==> src/rtl/rv32i_fetch.sv <==
// rv32i_fetch: instruction fetch stage.
// Holds the PC, issues word reads to instruction memory under a credit limit,
// queues returned words in order with their PCs, and hands them to decode over
// a valid/ready handshake. A redirect flushes the queue and marks every
// in-flight response for discard before fetching resumes at the new target.
module rv32i_fetch #(
  parameter logic [31:0] RESET_PC    = 32'h0000_0000,
  parameter int unsigned QUEUE_DEPTH = 2
) (
  input  logic        clock,
  input  logic        reset_n,
  output logic        imem_req_valid,
  input  logic        imem_req_ready,
  output logic [31:0] imem_req_addr,
  input  logic        imem_rsp_valid,
  input  logic [31:0] imem_rsp_data,
  input  logic        redirect_valid,
  input  logic [31:0] redirect_pc,
  output logic        inst_valid,
  input  logic        inst_ready,
  output logic [31:0] inst,
  output logic [31:0] inst_pc,
  output logic [6:0]  opcode
);

  localparam int unsigned PTR_W = $clog2(QUEUE_DEPTH);
  localparam int unsigned CNT_W = PTR_W + 1;
  localparam logic [CNT_W-1:0] DEPTH_C = CNT_W'(QUEUE_DEPTH);

  typedef enum logic {FETCH, STALL} state_t;

  state_t state_q, state_d;

  logic [31:0]      pc_q;
  logic [CNT_W-1:0] q_count;
  logic [CNT_W-1:0] outstanding;
  logic [CNT_W-1:0] discard;
  logic [PTR_W-1:0] q_wr, q_rd;
  logic [PTR_W-1:0] t_wr, t_rd;

  // Instruction queue (data + PC) and the PC tag FIFO for in-flight requests.
  logic [31:0] q_data [QUEUE_DEPTH];
  logic [31:0] q_pc   [QUEUE_DEPTH];
  logic [31:0] tag_pc [QUEUE_DEPTH];

  logic             accept;
  logic             rsp_keep;
  logic             rsp_drop;
  logic             push;
  logic             pop;
  logic [CNT_W-1:0] used;
  logic [CNT_W-1:0] out_next;
  logic [CNT_W-1:0] count_next;
  logic [CNT_W-1:0] used_next;

  // Decode this cycle's events and the occupancy they leave behind.
  always_comb begin
    // NOTE: every signal assigned here gets a value on every path, so no latch is inferred.
    accept     = imem_req_valid & imem_req_ready;
    rsp_keep   = imem_rsp_valid & (discard == '0);
    rsp_drop   = imem_rsp_valid & (discard != '0);
    push       = rsp_keep & ~redirect_valid;
    pop        = inst_valid & inst_ready & ~redirect_valid;
    used       = q_count + outstanding;
    out_next   = outstanding + CNT_W'(accept) - CNT_W'(imem_rsp_valid);
    count_next = redirect_valid ? '0 : (q_count + CNT_W'(push) - CNT_W'(pop));
    used_next  = count_next + out_next;
  end

  // FSM state register.
  always_ff @(posedge clock) begin
    // NOTE: state is updated with non-blocking assignments; reset is synchronous, sampled on the clock edge.
    if (!reset_n) state_q <= FETCH;
    else          state_q <= state_d;
  end

  // FSM next state: stall once an accept uses the last credit, resume when one frees.
  always_comb begin
    state_d = state_q;
    if (redirect_valid) begin
      state_d = FETCH;
    end else begin
      unique case (state_q)
        FETCH: if (accept && used_next >= DEPTH_C) state_d = STALL;
        STALL: if (used_next < DEPTH_C)            state_d = FETCH;
        default:                                   state_d = FETCH;
      endcase
    end
  end

  // FSM outputs: request while fetching with a free credit and no redirect pending.
  always_comb begin
    imem_req_valid = reset_n && (state_q == FETCH) && (used < DEPTH_C) && !redirect_valid;
    imem_req_addr  = pc_q;
  end

  // PC, credit counters and queue/tag pointers.
  always_ff @(posedge clock) begin
    if (!reset_n) begin
      pc_q        <= RESET_PC;
      q_count     <= '0;
      outstanding <= '0;
      discard     <= '0;
      q_wr        <= '0;
      q_rd        <= '0;
      t_wr        <= '0;
      t_rd        <= '0;
    end else begin
      outstanding <= out_next;
      q_count     <= count_next;
      if (redirect_valid) begin
        // Everything still in flight after this cycle's response belongs to the old path.
        pc_q    <= redirect_pc & ~32'h3;
        discard <= out_next;
        q_wr    <= '0;
        q_rd    <= '0;
        t_wr    <= '0;
        t_rd    <= '0;
      end else begin
        if (accept) begin
          pc_q <= pc_q + 32'd4;
          t_wr <= t_wr + 1'b1;
        end
        if (rsp_drop) discard <= discard - 1'b1;
        if (rsp_keep) t_rd <= t_rd + 1'b1;
        if (push)     q_wr <= q_wr + 1'b1;
        if (pop)      q_rd <= q_rd + 1'b1;
      end
    end
  end

  // Queue and tag storage; occupancy is tracked by the pointers above.
  always_ff @(posedge clock) begin
    // NOTE: storage arrays are not reset; stale entries are never visible because the counters are.
    if (accept) tag_pc[t_wr] <= pc_q;
    if (push) begin
      q_data[q_wr] <= imem_rsp_data;
      q_pc[q_wr]   <= tag_pc[t_rd];
    end
  end

  // Decode-side outputs straight from the queue head, zero when empty.
  always_comb begin
    inst_valid = (q_count != '0);
    inst       = inst_valid ? q_data[q_rd] : 32'h0;
    inst_pc    = inst_valid ? q_pc[q_rd]   : 32'h0;
    opcode     = inst[6:0];
  end

  // A kept response must always find room; the credit limit guarantees it.
  assert property (@(posedge clock) disable iff (!reset_n)
                   (imem_rsp_valid && discard == '0) |-> (q_count != DEPTH_C));

endmodule

==> config.mk <==
export PLATFORM = asap7
export DESIGN_NAME = rv32i_fetch
export DESIGN_NICKNAME = d
export VERILOG_FILES = /design/src/rtl/rv32i_fetch.sv
export SDC_FILE = /design/constraint.sdc
export NUM_CORES = 1
export LEC_CHECK = 0
export BUFFER_PORTS_ARGS = -buffer_cell BUFx2_ASAP7_75t_R
export CAP_MARGIN = 30
export CORE_ASPECT_RATIO = 1.1
export CORE_UTILIZATION = 58
export CORNER = TC
export DETAILED_ROUTE_END_ITERATION = 10
export PLACE_DENSITY = 0.91
export SLEW_MARGIN = 0
export SYNTH_ARGS = -nofsm -noshare
export SYNTH_HDL_FRONTEND = slang
export SYNTH_SLANG_ARGS = --single-unit
==> constraint.sdc <==
# times in ps, capacitances in fF
create_clock -name clock -period 485 [get_ports clock]
set_clock_uncertainty 10 [all_clocks]
set_input_delay 24.25 -clock clock [delete_from_list [all_inputs] [get_ports clock]]
set_output_delay 24.25 -clock clock [all_outputs]
set_load 5 [all_outputs]
[Yosys cells after proc, flatten, opt, wreduce, memory -nomap -nowiden]
Memories as Yosys holds them, arrays and structs flattened. A register that Yosys moved wholly into a read port is not among the register bits.
Index checks and enable logic that the tools add are counted.
Storage, ports and cells
  register bits after elaboration: 43
  bits in latches: 0
  RAM bits: 192
  ROM bits: 0
  bits of input ports: 70
  output and inout port bits: 105
  memories: 3
Memories
  q_data: depth 2, width 32, rd ports 1, clocked after memory_dff 1, write ports 1, RTL line 42  | logic [31:0] q_data [QUEUE_DEPTH];
  q_pc: depth 2, width 32, rd ports 1, clocked after memory_dff 1, write ports 1, RTL line 43  | logic [31:0] q_pc [QUEUE_DEPTH];
  tag_pc: depth 2, width 32, rd ports 1, clocked after memory_dff 1, write ports 1, RTL line 44  | logic [31:0] tag_pc [QUEUE_DEPTH];
Operators by class
  add/subtract/negate cells: 12
  $mul: 0
  div/mod/pow operators: 0
  $lt $le $gt $ge: 3
  equality and inequality tests: 0
  shift-type cells: 0
  multiplexer cells: 20
  bitwise operators: 9
  reduce and logical (&&, ||, !) cells: 11
Operators by type and width (count)
  32-bit 2-to-1 mux: 4
  32-bit by 3-bit adder with 32-bit output (second input constant): 1
  1-bit 2-to-1 mux: 12
  2-bit nonzero test: 4
  1-bit AND: 6
  2-bit 2-to-1 mux: 3
  1-bit adder (second input constant): 4
  2-bit by 1-bit adder with 2-bit output: 2
  2-bit adder: 2
  1-bit logical AND: 4
  2-bit less-than comparator (second input constant): 2
  2-bit by 1-bit subtractor with 2-bit output: 2
  1-bit NOT: 3
  2-bit >= comparator (second input constant): 1
  2-bit logical NOT: 1
  1-bit one-hot mux with 2 select lines: 1
  2-bit OR reduction: 1
  2-bit by 1-bit subtractor with 2-bit output (second input constant): 1
  1-bit logical NOT: 1

[Depth between registers and ports, before layout]
Gate-level depths: netlist (run 1).
  depth in word-level cells: 12
  gate-level depth with buffers: 8
  gate-level depth less buffers: 6

[Worst setup path after synthesis (run 1)]
OpenSTA, ideal clock, no wires.
  kind: reg-to-reg
  from: reg pc_q[2], in the netlist imem_req_addr[2]
  to: reg pc_q[26], in the netlist imem_req_addr[26]
  data arrival time: 350.1 ps
  data required time: 454.7 ps
  setup slack: 104.7 ps
  stages on the path, launching flop included: 7
  buffers on the path: 0
  path through: DFFHQNx1 -> OR5x1 -> OR5x1 -> OR5x1 -> NOR3x2 -> AND5x2 -> AO221x2
On the way
  longest elaborated chain between the ends: 3
Ends and longest elaborated chain
  start: declaration: RTL line 34  | logic [31:0] pc_q;
  start signal: assignment: RTL line 113  | pc_q <= redirect_pc & ~32'h3;
  start signal: assignment: RTL line 121  | pc_q <= pc_q + 32'd4;
  32-bit by 3-bit adder with 32-bit output: RTL line 121
  32-bit 2-to-1 mux: RTL line 120  | if (accept) begin
  32-bit 2-to-1 mux: RTL line 111  | if (redirect_valid) begin
Every way passes these cells. The select of a mux whose other input is x is not followed.
A chain may end at the register's enable or synchronous reset.

[Worst setup path after layout (run 1)]
  from: reg pc_q[3], in the netlist imem_req_addr[3]
  to: reg pc_q[26], in the netlist imem_req_addr[26]
Same word-level chain as after synthesis.

==> run_results.csv, run 1 <==
group,metric,value,unit
synthesis,syn-instance-count,1232,
synthesis,ys_ff_latch,227,
synthesis,ys_async_sr_fraction,0,
worst_setup_path,rr_endpoint,"imem_req_addr[26]",
synthesis,yosysSeqAreaShare,0.429,
timing,final-setup-viol-count,0,
hold_path,hold_depth,5,
synthesis,synth_flop_cell,"DFFHQNx1",
hold_path,hp-class,"input port to register",
timing,maxSlewHeadroom,0.399,
placement,hpwl,1980,um
die,start_util,0.586,
detailed_routing,drt_first_pass_iters,4,
worst_setup_path,rr_startpoint,"imem_req_addr[3]",
worst_setup_path,end_kind,"register",
detailed_routing,drt-initial-drc-count,356,
worst_setup_path,critPathArrivalTime,498,ps
detailed_routing,drt-vias-per-instance,7.21,
global_routing,grt_pass1_vias,12100,
final_layout,fin_nets,1706,
synthesis,syn_area_per_cell,0.125,um2
power,ir_worst_vdd,6480,uV
worst_setup_path,start_kind,"register",
clocking,htreeDepth,1,
clocking,numCtsBuffers,26,
worst_setup_path,cp.required,557,ps
final_layout,insertedDiodeCount,0,
worst_setup_path,r2r_slack,58,ps
synthesis,synth.cell_area,154,um2
timing,drv_slew,0,
detailed_routing,drc,0,
die,die_w,17.6,um
final_layout,area.growth.synth_to_final,25.0,%
clocking,clk_pin_slew,17,ps
final_layout,drive_gt1_frac,0.465,
worst_setup_path,reg2regPathDepth,7,
clocking,cts_buffer_depth,3,
global_routing,grt_start_max_net_pins,125,
clocking,postCtsSetupBuffers,0,
synthesis,yosys_warnings,1,
run,cap_violations,0,
detailed_routing,route.m3.wl,1960,um
run_status,outcome,"completed",
synthesis,synth_top_cell_by_area,"DFFHQNx1",
final_layout,fillCellCount,1011,
timing,final-hold-violation-count,0,
timing,fmax,2340,MHz
detailed_routing,ant_nets,0,
detailed_routing,wl_m2,1200,um
global_routing,top_usage_layer,"M3",
global_routing,overflow,0,
detailed_routing,routed-wl-m4,465,um
timing,fin_setup_tns,0,ps
global_routing,grt_use_m4,0.0318,
detailed_routing,post_drt_wl_per_cell,2.12,um
die,row_count,63,
final_layout,final_cell_area,193,um2
placement,port_buffers,168,
die,io_pins,175,
power,power.static_leakage,169,nW
placement,gp_congestion,0.525,
timing,min_period,427,ps
clocking,clkLatencyLatePin,98,ps
clocking,cts_tree,"done",
global_routing,grt_use_m3,0.294,
placement,place_area,165,um2
timing,fin_crit_sh,0.880,
worst_setup_path,crit_fanout,7,
detailed_routing,routed_wl,3780,um
hold_path,hold_start,"inst_ready",
die,die_area,336,um2
clocking,clkSinkCount,227,
global_routing,m2_usage,0.280,
timing,worstMarginPinSlew,192,ps
synthesis,synth.top_cell.area_share,0.429,
die,die_y,19.1,um
timing,timing.hold.ws,5.00,ps
synthesis,synth_area_leaders,"DFFHQNx1, OA21x2, NAND2x1, AO21x1, NOR2x1",
timing,rsz0062_at_grt,"false",
synthesis,yosys.cell_types.count,33,
global_routing,grt_first_pass_wirelength,5920,um
detailed_routing,vias,12800,
worst_setup_path,critPathKind,"register to register",
die,core-area,264,um2
hold_path,whs_endpoint,"q_count[1]",
clocking,cts-root-buf,"BUFx4",
power,power_density,10000,nW/um2
global_routing,grt_util_all_layers,0.133,
==> per-stage QoR <==
| step | setup slack, ps | std cells | util | power (mW) |
|---|---|---|---|---|
| 2_1_floorplan | 105 | 1235 | - | 1.35 |
| 3_5_place_dp | 85.6 | 1449 | 0.628 | 1.41 |
| 4_1_cts | 67.7 | 1779 | 0.733 | 1.91 |
| 3_3_place_gp | 89.7 | 1449 | 0.628 | 1.40 |
| 5_1_grt | 53.8 | 1779 | 0.733 | 1.98 |
| 6_report | 58.3 | 1779 | 0.733 | 1.93 |
==> timing repair <==
item,in CTS,in global routing
setup endpoints to repair,0,0
resized for setup,0,0
hold endpoints to repair,103,0
hold buffers,285,0
==> Yosys cell counts (9+ instances only) <==
cell      count
BUFx2        96
INVx1       137
AO32x1       14
AOI21x1       9
DFFHQNx1    227
OR4x1        10
AO21x1      116
NOR2x1      113
OR3x1        43
AND2x2       16
NAND2x1     165
OA21x2      153
OA211x2      63
AND3x1       14
==> metal layers <==
layer  vias up  part of all wire
M4         172              0.12
M3        1023              0.52
M6           0                 0
M2        6735              0.32
M1        4893                 -
M5           0             0.039
M7           -                 0
==> worst max path at each step <==
| stage | start | endpoint | slack (ps) | depth (start not counted) |
|---|---|---|---|---|
| floorplan | imem_req_addr[2] | imem_req_addr[26] | 105 | 6 |
| global placement | imem_req_addr[2] | imem_req_addr[26] | 90 | 6 |
| detailed placement | imem_req_addr[2] | imem_req_addr[26] | 86 | 6 |
| CTS | imem_req_addr[2] | imem_req_addr[26] | 68 | 7 |
| global route | imem_req_addr[2] | imem_req_addr[26] | 54 | 7 |
| finish | imem_req_addr[3] | imem_req_addr[26] | 58 | 7 |
==> worst max-delay path: stages, from the launching register on <==
cell,delay [ps]
DFFHQNx1,71
OR5x1,72
OR5x1,75
OR5x1,73
NOR3x2,24
AND5x2,43
AO221x2,22
BUFx2,18
==> layout by cell type (no fill, tap or decap), types with 16 or more instances in the layout <==
cell type / instances
BUFx8: 24
INVx1: 137
NAND2x1: 165
OA211x2: 63
BUFx2: 459
AO21x1: 116
OR3x1: 43
OA21x2: 153
AND2x2: 16
NOR2x1: 113
DFFHQNx1: 225
==> final cells by class <==
| cell class | instances | area, um2 | area share |
|---|---|---|---|
| clock buffer | 44 | 6.81 | 0.0353 |
| timing repair buffer | 469 | 34.9 | 0.181 |
| clock inverter | 1 | 0.0729 | 0.000377 |
| multi-input combinational | 771 | 75.2 | 0.390 |
| tap | 126 | 3.67 | 0.0190 |
| sequential | 227 | 66.2 | 0.343 |
| inverter | 137 | 5.99 | 0.0310 |
| tie | 4 | 0.175 | 0.000906 |
==> power by group <==
group	internal, mW	leakage [nW]	total (mW)	switching (mW)
combinational	0.315	108	0.554	0.239
clock	0.263	9.17	0.460	0.197
sequential	0.804	51.6	0.917	0.113
==> cells by family after synthesis <==
logic type             synth area share
AO/OA/AOI/OAI                     0.254
AND/OR/NAND/NOR                   0.224
XOR/XNOR                        0.00934
buffers and inverters            0.0841
flip-flops                        0.429
other                          0.000283
==> state kept, by name, summed over array words and instances, names as in the netlist, named ones only <==
register       count
q_rd               1
imem_req_addr     30
state_q            1
t_wr               1
q_count            2
outstanding        2
t_rd               1
tag_pc            60
q_pc              60
q_data            64
discard            2
q_wr               1
No activity file was read; power rests on OpenSTA's default activity.
==> inputs of run 2 (changes only) <==
- CORE_UTILIZATION: 58 -> 55
- PLACE_DENSITY: 0.91 -> 0.88
==> run 2 against run 1 <==
  * Die area increased by 4.9%
  * Cell area down 0.20%
  * Critical path type is now register to output pin
  * Largest cell class unchanged
  * Sequential power is essentially flat
  * First-iteration DRC count fell by 8.1%
  * Highest routed layer unchanged
  * Worst hold slack got worse by 2.4 ps
==> run_results.csv, run 2 (synthesized netlist as in run 1, its figures left out) <==
group,metric,value,unit
run_status,outcome,"completed",
final_layout,fillCellCount,1128,
clocking,htreeDepth,1,
die,start_util,0.561,
global_routing,grt_util_all_layers,0.121,
final_layout,multi_input_area,75.2,um2
worst_setup_path,r2r_slack,56,ps
worst_setup_path,cp.required,451,ps
final_layout,area.growth.synth_to_final,24.8,%
clocking,clkSinkCount,227,
worst_setup_path,slowest_delay,72,ps
timing,rsz0062_at_grt,"false",
final_layout,fin_cells,1785,
worst_setup_path,start_kind,"register",
detailed_routing,route.m3.wl,1860,um
detailed_routing,ant_nets,0,
placement,hpwl,2030,um
clocking,cts-root-buf,"BUFx4",
worst_setup_path,reg2regPathDepth,7,
worst_setup_path,crit_start,"q_count[0]",
detailed_routing,routed-wl-m4,415,um
timing,fin_crit_sh,0.905,
timing,worstMarginPinSlew,186,ps
final_layout,reg_top3,"q_data (64), q_pc (60), tag_pc (60)",
timing,fin_ws,45.9,ps
die,die_w,18.0,um
worst_setup_path,crit_fanout,54,
detailed_routing,drt-initial-drc-count,327,
worst_setup_path,rr_startpoint,"imem_req_addr[2]",
detailed_routing,wl_m2,1190,um
clocking,clk_pin_slew,16,ps
final_layout,insertedDiodeCount,0,
timing,fin_setup_tns,0,ps
timing,final-hold-violation-count,0,
power,power.static_leakage,168,nW
final_layout,drive_gt1_frac,0.467,
die,core-area,275,um2
clocking,cts_buffer_depth,3,
placement,place_area,166,um2
placement,dp.cells,1455,
timing,fmax,2280,MHz
detailed_routing,drt-vias-per-instance,7.01,
die,die_y,19.6,um
power,power_density,9790,nW/um2
final_layout,regMostFlops,"q_data",
timing,maxSlewHeadroom,0.419,
final_layout,mostFrequentLayoutCells,"BUFx2, DFFHQNx1, NAND2x1",
timing,drv_slew,0,
worst_setup_path,path_cells,"NAND2x1 > BUFx3 > OA211x2 > BUFx2",
final_layout,final_cell_area,193,um2
final_layout,seq_area,66.2,um2
clocking,numCtsBuffers,26,
timing,final-setup-viol-count,0,
die,io_pins,175,
power,power,1.89,mW
placement,gp_congestion,0.532,
global_routing,grt_pass1_vias,11800,
final_layout,fin_nets,1709,
detailed_routing,drt_first_pass_iters,4,
detailed_routing,vias,12500,
worst_setup_path,critPathArrivalTime,405,ps
power,ir_worst_vdd,4440,uV
timing,min_period,439,ps
worst_setup_path,critPathKind,"register to output pin",
detailed_routing,drc,0,
final_layout,layout.cells.most_common,"BUFx2",
worst_setup_path,end_kind,"output pin",
detailed_routing,post_drt_wl_per_cell,2.02,um
worst_setup_path,cp_slowest_cell,"DFFHQNx1",
die,die_area,352,um2
die,row_count,64,
worst_setup_path,rr_endpoint,"imem_req_addr[26]",
clocking,cts_tree,"done",
worst_setup_path,crit_path_end,"opcode[3]",
final_layout,largest_reg_flops,64,
global_routing,grt_first_pass_wirelength,5710,um
placement,post-place-ws,84.5,ps
global_routing,grt_start_max_net_pins,83,
hold_path,hp-class,"input port to register",
global_routing,overflow,0,
detailed_routing,routed_wl,3600,um
clocking,clkLatencyLatePin,99,ps
run,cap_violations,0,
placement,port_buffers,168,
==> run 2: cell types whose count changed in the layout (fill, tap and decap cells not counted), sizes merged <==
cell  previous run  this run
INV            138       137
BUF            513       518
==> run 2: through the flow <==
stage | util | hold WS [ps]
2_1_floorplan | - | 21.2
3_3_place_gp | 0.602 | 38.2
3_5_place_dp | 0.602 | 38.3
4_1_cts | 0.700 | 0.513
5_1_grt | 0.700 | 0.521
6_report | 0.700 | 2.57
==> run 2: critical path, delay by kind of cell (launching register included) <==
kind                   cells  cell delay [ps]
buffers and inverters      2               92
flip-flops                 1               72
AO/OA/AOI/OAI              1               70
AND/OR/NAND/NOR            1               47
==> run 2: cell type report <==
| cell class | count | area share |
|---|---|---|
| multi-input cells | 771 | 0.390 |
| flip-flops and latches | 227 | 0.344 |
| repair buffers | 472 | 0.182 |
| clock buffers | 46 | 0.0326 |
| inverters | 137 | 0.0311 |
| well taps | 128 | 0.0194 |
| tie cells | 4 | 0.000908 |
==> run 2: worst min path at each step <==
stage                                from  slack [ps]  cells past startpoint                end
after floorplan           redirect_pc[11]          21                      1  imem_req_addr[11]
after global placement    redirect_pc[11]          38                      2  imem_req_addr[11]
after detailed placement  redirect_pc[11]          38                      2  imem_req_addr[11]
after CTS                      inst_ready         0.5                      5           register
after global routing           inst_ready         0.5                      5           register
final                          inst_ready           3                      5           register
==> run 2: metal layers <==
metal / share of wire / GRT usage / up-vias
M6: 0 / 0 / 0
M5: 0.037 / 0.0311 / 0
M2: 0.33 / 0.261 / 6534
M7: 0 / 0 / -
M3: 0.52 / 0.264 / 929
M1: - / - / 4900
M4: 0.12 / 0.0264 / 145
==> run 2: where the power goes <==
group | total [mW] | switching, mW | internal (mW) | leakage [nW]
logic | 0.547 | 0.231 | 0.315 | 109
clock network | 0.422 | 0.188 | 0.234 | 8.07
registers | 0.919 | 0.114 | 0.804 | 51.6
==> run 2: repair_timing <==
action                                 CTS  global route
endpoints found under the hold margin  103             0
hold buffers                           284             0
setup buffers                            0             0
resized for setup                        0             0
